===== src/rtl/wdt_pkg.sv =====
// wdt_pkg: shared state encoding, config addresses and default kick gap for the watchdog supervisor
package wdt_pkg;
  typedef enum logic [1:0] {
    ST_INIT    = 2'd0,
    ST_COLLECT = 2'd1,
    ST_KICK    = 2'd2,
    ST_RECOVER = 2'd3
  } wdt_state_e;
  localparam logic CFG_ADDR_WAIT = 1'b0;
  localparam logic CFG_ADDR_RST  = 1'b1;
  localparam int   KICK_GAP_DEF  = 8;
endpackage


===== src/rtl/wdt_cfg_regs.sv =====
// wdt_cfg_regs: wait/reset period registers with nonzero write validation, sticky lock and error pulse
module wdt_cfg_regs
  import wdt_pkg::*;
#(
  parameter int WIDTH    = 32,
  parameter int DEF_WAIT = 1000,
  parameter int DEF_RST  = 16
) (
  input  logic             i_clk,
  input  logic             i_rst,
  input  logic             i_cfg_we,
  input  logic             i_cfg_addr,
  input  logic [WIDTH-1:0] i_cfg_wdata,
  input  logic             i_cfg_lock,
  output logic [WIDTH-1:0] o_wait_period,
  output logic [WIDTH-1:0] o_rst_period,
  output logic             o_cfg_err
);
  logic lock;
  logic ok;
  assign ok = i_cfg_we & ~lock & |i_cfg_wdata;
  always_ff @(posedge i_clk or posedge i_rst) begin
    if (i_rst) begin
      o_wait_period <= WIDTH'(DEF_WAIT);
      o_rst_period  <= WIDTH'(DEF_RST);
      o_cfg_err     <= 1'b0;
      lock          <= 1'b0;
    end else begin
      if (ok && i_cfg_addr == CFG_ADDR_WAIT) o_wait_period <= i_cfg_wdata;
      if (ok && i_cfg_addr == CFG_ADDR_RST) o_rst_period <= i_cfg_wdata;
      o_cfg_err <= i_cfg_we & ~ok;
      lock      <= lock | i_cfg_lock;
    end
  end
endmodule


===== src/rtl/wdt_supervisor.sv =====
// wdt_supervisor: merges task alive pulses into rate-limited watchdog clears and owns period config
module wdt_supervisor
  import wdt_pkg::*;
#(
  parameter int N_TASKS  = 4,
  parameter int WIDTH    = 32,
  parameter int DEF_WAIT = 1000,
  parameter int DEF_RST  = 16,
  parameter int KICK_GAP = KICK_GAP_DEF
) (
  input  logic               i_clk,
  input  logic               i_rst,
  input  logic [N_TASKS-1:0] i_task_alive,
  input  logic [N_TASKS-1:0] i_task_en,
  input  logic               i_cfg_we,
  input  logic               i_cfg_addr,
  input  logic [WIDTH-1:0]   i_cfg_wdata,
  input  logic               i_cfg_lock,
  input  logic               i_wdt_hw_rst,
  output logic               o_clrwdt,
  output logic [WIDTH-1:0]   o_wait_period,
  output logic [WIDTH-1:0]   o_rst_period,
  output logic               o_cfg_err,
  output logic [N_TASKS-1:0] o_missing,
  output logic [1:0]         o_state
);
  localparam int GW = $clog2(KICK_GAP + 1);
  wdt_state_e state, state_n;
  logic [N_TASKS-1:0] pending, pending_n, live, missing_n;
  logic [GW-1:0] gap, gap_n;
  logic hw_q, rise, full;
  always_comb begin
    live      = i_task_alive & i_task_en;
    rise      = i_wdt_hw_rst & ~hw_q;
    full      = |i_task_en && ((pending | live) & i_task_en) == i_task_en && gap == '0;
    gap_n     = state == ST_KICK ? GW'(KICK_GAP - 1) : gap == '0 ? '0 : gap - 1'b1;
    missing_n = rise ? i_task_en & ~pending : o_missing;
    pending_n = rise ? '0 : state == ST_KICK ? live : state == ST_COLLECT ? pending | live : '0;
    state_n   = rise                 ? ST_RECOVER :
                state == ST_INIT     ? ST_KICK :
                state == ST_KICK     ? ST_COLLECT :
                state == ST_RECOVER  ? (i_wdt_hw_rst ? ST_RECOVER : ST_INIT) :
                full                 ? ST_KICK : ST_COLLECT;
  end
  always_ff @(posedge i_clk or posedge i_rst) begin
    if (i_rst) begin
      state     <= ST_INIT;
      pending   <= '0;
      gap       <= '0;
      hw_q      <= 1'b0;
      o_missing <= '0;
      o_clrwdt  <= 1'b0;
    end else begin
      state     <= state_n;
      pending   <= pending_n;
      gap       <= gap_n;
      hw_q      <= i_wdt_hw_rst;
      o_missing <= missing_n;
      o_clrwdt  <= state_n == ST_KICK;
    end
  end
  assign o_state = state;
  wdt_cfg_regs #(.WIDTH(WIDTH), .DEF_WAIT(DEF_WAIT), .DEF_RST(DEF_RST)) u_cfg (
    .i_clk         (i_clk),
    .i_rst         (i_rst),
    .i_cfg_we      (i_cfg_we),
    .i_cfg_addr    (i_cfg_addr),
    .i_cfg_wdata   (i_cfg_wdata),
    .i_cfg_lock    (i_cfg_lock),
    .o_wait_period (o_wait_period),
    .o_rst_period  (o_rst_period),
    .o_cfg_err     (o_cfg_err)
  );
endmodule


===== config.mk =====
export PLATFORM = ihp-sg13g2
export DESIGN_NAME = wdt_supervisor
export DESIGN_NICKNAME = d
export VERILOG_FILES = /design/src/rtl/wdt_pkg.sv /design/src/rtl/wdt_cfg_regs.sv /design/src/rtl/wdt_supervisor.sv
export SDC_FILE = /design/constraint.sdc
export NUM_CORES = 1
export LEC_CHECK = 0
export BUFFER_PORTS_ARGS = -buffer_cell sg13g2_buf_2
export CORE_UTILIZATION = 51
export DETAILED_ROUTE_END_ITERATION = 10
export PLACE_DENSITY = 0.91
export SLEW_MARGIN = 20
export SYNTH_ARGS = -nofsm -noshare
export SYNTH_HDL_FRONTEND = slang
export SYNTH_HIERARCHICAL = 1
export SYNTH_SLANG_ARGS = --single-unit

===== constraint.sdc =====
create_clock -name i_clk -period 1.7 [get_ports i_clk]
set_input_delay 0.17 -clock i_clk [delete_from_list [all_inputs] [get_ports i_clk]]
set_output_delay 0.17 -clock i_clk [all_outputs]
set_load 0.005 [all_outputs]

==> flow_metrics.tcl, run 1 <==
set metrics [dict create \
    comb_power_share 0.098 \
    clockRootBuffer "buf_4" \
    syn_inst 242 \
    seq_area_frac_synth 0.637 \
    grt.metal2_usage 0.214 \
    crit_type "in -> reg" \
    synth_ff_type "dfrbpq_1" \
    totalWireLength_um 12400 \
    final_cell_mix "buf_2, dfrbpq_1, mux2_1, inv_1, buf_1" \
    worstHoldPathType "in -> reg" \
    die_y_um 146 \
    max_cap_viol_count 0 \
    cellInternalPower_uw 3880 \
    dp_hpwl_um 9930 \
    grt_pass1_wl_um 18700 \
    hold_buffers 2 \
    muxShareOfSynthArea 0.197 \
    insertion_delay_ns 0.34 \
    antenna_found_initial 0 \
    start_util 0.519 \
    syn_area_per_cell_um2 26.0 \
    ys_seq_elements 82 \
    drt_pass1_iterations 4 \
    multi_input_area_mm2 0.00183 \
    final_common_cell "buf_2" \
    worstMarginPinSlew_ns 0.245 \
    cts_buffer_depth 2 \
    drv_slew 0 \
    rows 29 \
    cp.arrival_ns 1.82 \
    wl_per_cell_um 29.9 \
    cts_max_level 4 \
    grt.busiest_layer "Metal2" \
    route.vias.total 2418 \
    clkPwrFrac 0.264 \
    rsz0062_at_grt "false" \
    grt_usage 0.0808 \
    min_period_over_period 0.943 \
    critPathRequiredTime_ns 1.92 \
    via_per_inst 5.83 \
    setup_viol 0 \
    cts_buffers 17 \
    clk_pin_slew_ns 0.04 \
    drv_fanout 1 \
    regArea_mm2 0.00402 \
    clock_sinks 82 \
    grt-ovfl-total 0 \
    synth_fp_nets 288 \
    diodes 0 \
    core_area_mm2 0.0122 \
    cp-start-kind "input pin" \
    drive_gt1_frac 0.354 \
    syn_to_final_growth_pct 24.1 \
    violations "fanout limit" \
    metal4_usage 0 \
    grt_max_degree 17 \
    nets 449 \
    yosysUniqueCellTypes 25 \
    die_x_um 146 \
    switching_share 0.175 \
    first_global_vias 2567 \
    status "finished, violations left" \
    drcViolationCount 0 \
    max_freq_mhz 624 \
    powerDensity_mw_per_mm2 601 \
    hold_viol_final 0 \
    post-cts-setup-buffers 0 \
    cp_max_fo 8 \
    gp_congestion 0.537 \
    irDropWorstVdd_mv 8.20 \
    synth-simple-area-share 0.0616 \
    die_area_mm2 0.0214 \
    ant_nets 0 \
    port_buffers 117 \
    ioPinCount 118 \
    synth_area_mm2 0.00630 \
    r2r_setup_slack_ns 0.66 \
    synth_comb_area_leader "multiplexers" \
    tapCellCount 0 \
    fin_crit_ns 1.60 \
    p_leak_uw 0.333 \
    worstSetupEndpointType "flop" \
    whs_ns 0.0246 \
    max_slew_margin 0.902 \
    fin_tns_setup_ns 0 \
    seq_power_share 0.638 \
    post_cts_resized 0 \
    synthXorXnorAreaFrac 0.00230 \
    synth-compound-area-share 0.0302 \
    nFillCells 557 \
    drt-initial-drc-count 102 \
    cts_tree "built" \
    yosysWarnings 4 \
    switchingPower_uw 820 \
    clock_skew_ns 0.00279 \
    use_metal3 0.120 \
]
-- through the flow --
stage / instances / instance area [um^2] / power (uW) / util / setup WS [ns]
CTS: 413 / 7790 / 4720 / 0.641 / 0.452
detailed placement: 380 / 7290 / 3480 / 0.600 / 0.0983
finish: 415 / 7820 / 4700 / 0.644 / 0.0973
global route: 415 / 7820 / 4870 / 0.644 / 0.00438
floorplan: 242 / 6300 / 3230 / - / 0.168
global placement: 380 / 7290 / 3460 / 0.600 / 0.141
-- sequential cells by signal (all words and copies together), names as in the netlist --
register             flops
gap                      4
hw_q                     1
o_clrwdt                 1
o_missing                4
o_state                  2
pending                  4
u_cfg/lock               1
u_cfg/o_cfg_err          1
u_cfg/o_rst_period      32
u_cfg/o_wait_period     32
-- cells by family (layout without fill, tap and decap cells) --
logic type      count (synthesis)  in the layout
flops                          82             82
mux                            68             68
simple gates                   40             40
buf+inv                        32            205
compound gates                 19             19
xor+xnor                        1              1
-- cells in the mapped netlist, types with 2 or more instances --
cell      count  area share
a21o_1        3      0.0060
nor4_1        9       0.016
nand3_1       6      0.0086
nand2_1       5      0.0058
dfrbpq_1     82        0.64
a21oi_1       7       0.010
nor2b_1       6      0.0086
buf_16        6       0.043
nand4_1       3      0.0052
inv_1        23       0.020
nand2b_1      4      0.0058
nor2_1        2      0.0023
mux2_1       64        0.18
o21ai_1       7       0.010
mux2_2        4       0.013
buf_8         2      0.0075
-- layout make-up --
type                    instances  share of cell area
flip-flops and latches         82               0.513
inverters                      23              0.0160
multi-input cells             128               0.234
clock buffers                  17              0.0501
repair buffers                151               0.176
clock inverters                14             0.00974
-- worst paths after layout --
path / start / endpoint / depth (start not counted)
min reg2reg: pending[0] / pending[0] / 2
max in group asynchronous: i_rst / u_cfg/o_wait_period[26] / 4
max reg2reg: gap[0] / o_clrwdt / 3
min: i_task_alive[2] / pending[2] / 3
max: i_cfg_wdata[0] / u_cfg/o_wait_period[17] / 8
min in group asynchronous: i_rst / u_cfg/o_wait_period[15] / 2
-- critical path, stage by stage --
cell and delay (ns):
dlygate4sd3_1 0.36, buf_2 0.08, nor4_1 0.24, nand4_1 0.26, o21ai_1 0.18, buf_1 0.16, buf_2 0.18, mux2_1 0.19
-- routing by layer --
| layer | vias up | routed length [um] | share of wire |
|---|---|---|---|
| Metal1 | 1248 | - | - |
| Metal3 | 66 | 5260 | 0.42 |
| Metal4 | 2 | 396 | 0.032 |
| Metal5 | - | 9 | 0.00072 |
| Metal2 | 1102 | 6750 | 0.54 |
-- power groups by stage --
stage	combinational [uW]	sequential, uW	clock, uW
after floorplan	220	3010	0
after global placement	441	3010	0
after detailed placement	456	3030	0
after CTS	464	3000	1260
after global routing	511	3020	1340
final	461	3000	1240
Note: power is estimated with default switching activity, not from simulation.
==> run 2: changes to the inputs <==
Settings changed: PLACE_DENSITY 0.91 to 0.87.
==> run 2 against run 1 <==
The flow still finishes with violations (fanout limit). Sequential share of layout area increased by 0.14 points. Power is 0.20% lower. Routed wire length shrank 2.4%. Highest routed layer is now Metal4. Critical path depth unchanged. Die area stayed put. Clock skew about the same. Worst setup slack improved by 0.43 ns.
==> flow_metrics.tcl, run 2 (synthesis gave the netlist of run 1 again) <==
set metrics [dict create \
    hold_viol_final 0 \
    drt_pass1_iterations 4 \
    cp_max_fo 8 \
    cts_buffer_depth 2 \
    drt-initial-drc-count 141 \
    clock_skew_ns 0.00309 \
    status "finished, violations left" \
    irDropWorstVdd_mv 5.01 \
    post_cts_resized 0 \
    die_area_mm2 0.0214 \
    final_core_util 0.642 \
    drv_fanout 1 \
    cts_max_level 4 \
    max_slew_margin 0.900 \
    worstHoldPathType "in -> reg" \
    cts_buffers 17 \
    syn_to_final_growth_pct 23.8 \
    diodes 0 \
    ioPinCount 118 \
    crit_type "in -> reg" \
    violations "fanout limit" \
    start_util 0.519 \
    worstSetupEndpointType "flop" \
    p_leak_uw 0.328 \
    die_y_um 146 \
    powerDensity_mw_per_mm2 601 \
    totalWireLength_um 12100 \
    clk_pin_slew_ns 0.04 \
    gp_congestion 0.556 \
    final_cell_mix "buf_2, dfrbpq_1, mux2_1, inv_1, buf_8" \
    final_common_cell "buf_2" \
    worstMarginPinSlew_ns 0.251 \
    drcViolationCount 0 \
    die_x_um 146 \
    wl_per_cell_um 29.5 \
    cts_tree "built" \
    multi_input_area_mm2 0.00183 \
    fin_tns_setup_ns 0 \
    rows 29 \
    min_period_over_period 0.691 \
    rsz0062_at_grt "false" \
    critPathRequiredTime_ns 1.92 \
    fin_crit_ns 1.17 \
    core_area_mm2 0.0122 \
    whs_ns 0.0312 \
    grt_pass1_wl_um 18600 \
    first_global_vias 2601 \
    port_buffers 117 \
    max_freq_mhz 851 \
    grt-ovfl-total 0 \
    grt_usage 0.0801 \
    nFillCells 590 \
    drv_slew 0 \
    setup_viol 0 \
    tapCellCount 0 \
    clock_sinks 82 \
    drive_gt1_frac 0.363 \
    cp.arrival_ns 1.39 \
    cp-start-kind "input pin" \
    antenna_found_initial 0 \
    nets 444 \
    grt_max_degree 17 \
    clockRootBuffer "buf_4" \
    dp_hpwl_um 9760 \
    route.vias.total 2317 \
    ant_nets 0 \
    regArea_mm2 0.00402 \
    insertion_delay_ns 0.33 \
    top_regs "u_cfg/o_rst_period (32), u_cfg/o_wait_period (32)" \
    max_cap_viol_count 0 \
    via_per_inst 5.65 \
]
-- run 2: path summary, 6_finish.rpt --
kind	start	endpoint	slack (ns)	depth (start not counted)
max in group asynchronous	i_rst	u_cfg/o_wait_period[20]	1.03	4
min reg2reg	gap[3]	gap[3]	0.30	2
max	i_cfg_wdata[13]	u_cfg/o_wait_period[23]	0.53	8
max reg2reg	o_state[0]	pending[2]	0.68	4
min in group asynchronous	i_rst	u_cfg/o_wait_period[19]	0.21	2
min	i_task_alive[1]	pending[1]	0.03	3
-- run 2: metal layers --
| layer | part of all wire | up-vias | track usage | routed length, um |
|---|---|---|---|---|
| Metal1 | - | 1231 | - | - |
| Metal5 | 0 | - | 0 | 0 |
| Metal4 | 0.012 | 0 | 0 | 150 |
| Metal3 | 0.46 | 26 | 0.129 | 5570 |
| Metal2 | 0.53 | 1060 | 0.200 | 6390 |
-- run 2: worst max-delay path, cell delays in order --
cell     delay, ns
buf_2         0.07
nor4_1        0.23
nand4_1       0.16
buf_1         0.12
o21ai_1       0.16
buf_8         0.14
buf_1         0.14
mux2_1        0.19
-- run 2: final cells by class --
| type | count | share of cell area |
|---|---|---|
| Clock buffer | 17 | 0.0502 |
| Clock inverter | 14 | 0.00977 |
| Inverter | 23 | 0.0160 |
| Multi-Input combinational cell | 128 | 0.235 |
| Sequential cell | 82 | 0.515 |
| Timing Repair Buffer | 146 | 0.174 |
-- run 2: timing repair --
| action | 4_1_cts | 5_1_grt |
|---|---|---|
| hold buffers | 2 | 1 |
| endpoints found under the hold margin | 2 | 1 |
| setup buffers | 0 | 0 |
-- run 2: per-stage QoR --
stage / instances / total power (uW) / setup slack, ns / instance area, um^2
5_1_grt: 410 / 4860 / 0.419 / 7800
3_3_place_gp: 376 / 3450 / 0.166 / 7280
6_report: 410 / 4690 / 0.525 / 7800
2_1_floorplan: 242 / 3230 / 0.168 / 6300
3_5_place_dp: 376 / 3480 / 0.155 / 7280
4_1_cts: 409 / 4720 / 0.512 / 7790
-- run 2: power breakdown --
group | switching (uW) | internal, uW
combinational | 210 | 249
clock | 499 | 734
sequential | 104 | 2890
total | 814 | 3880
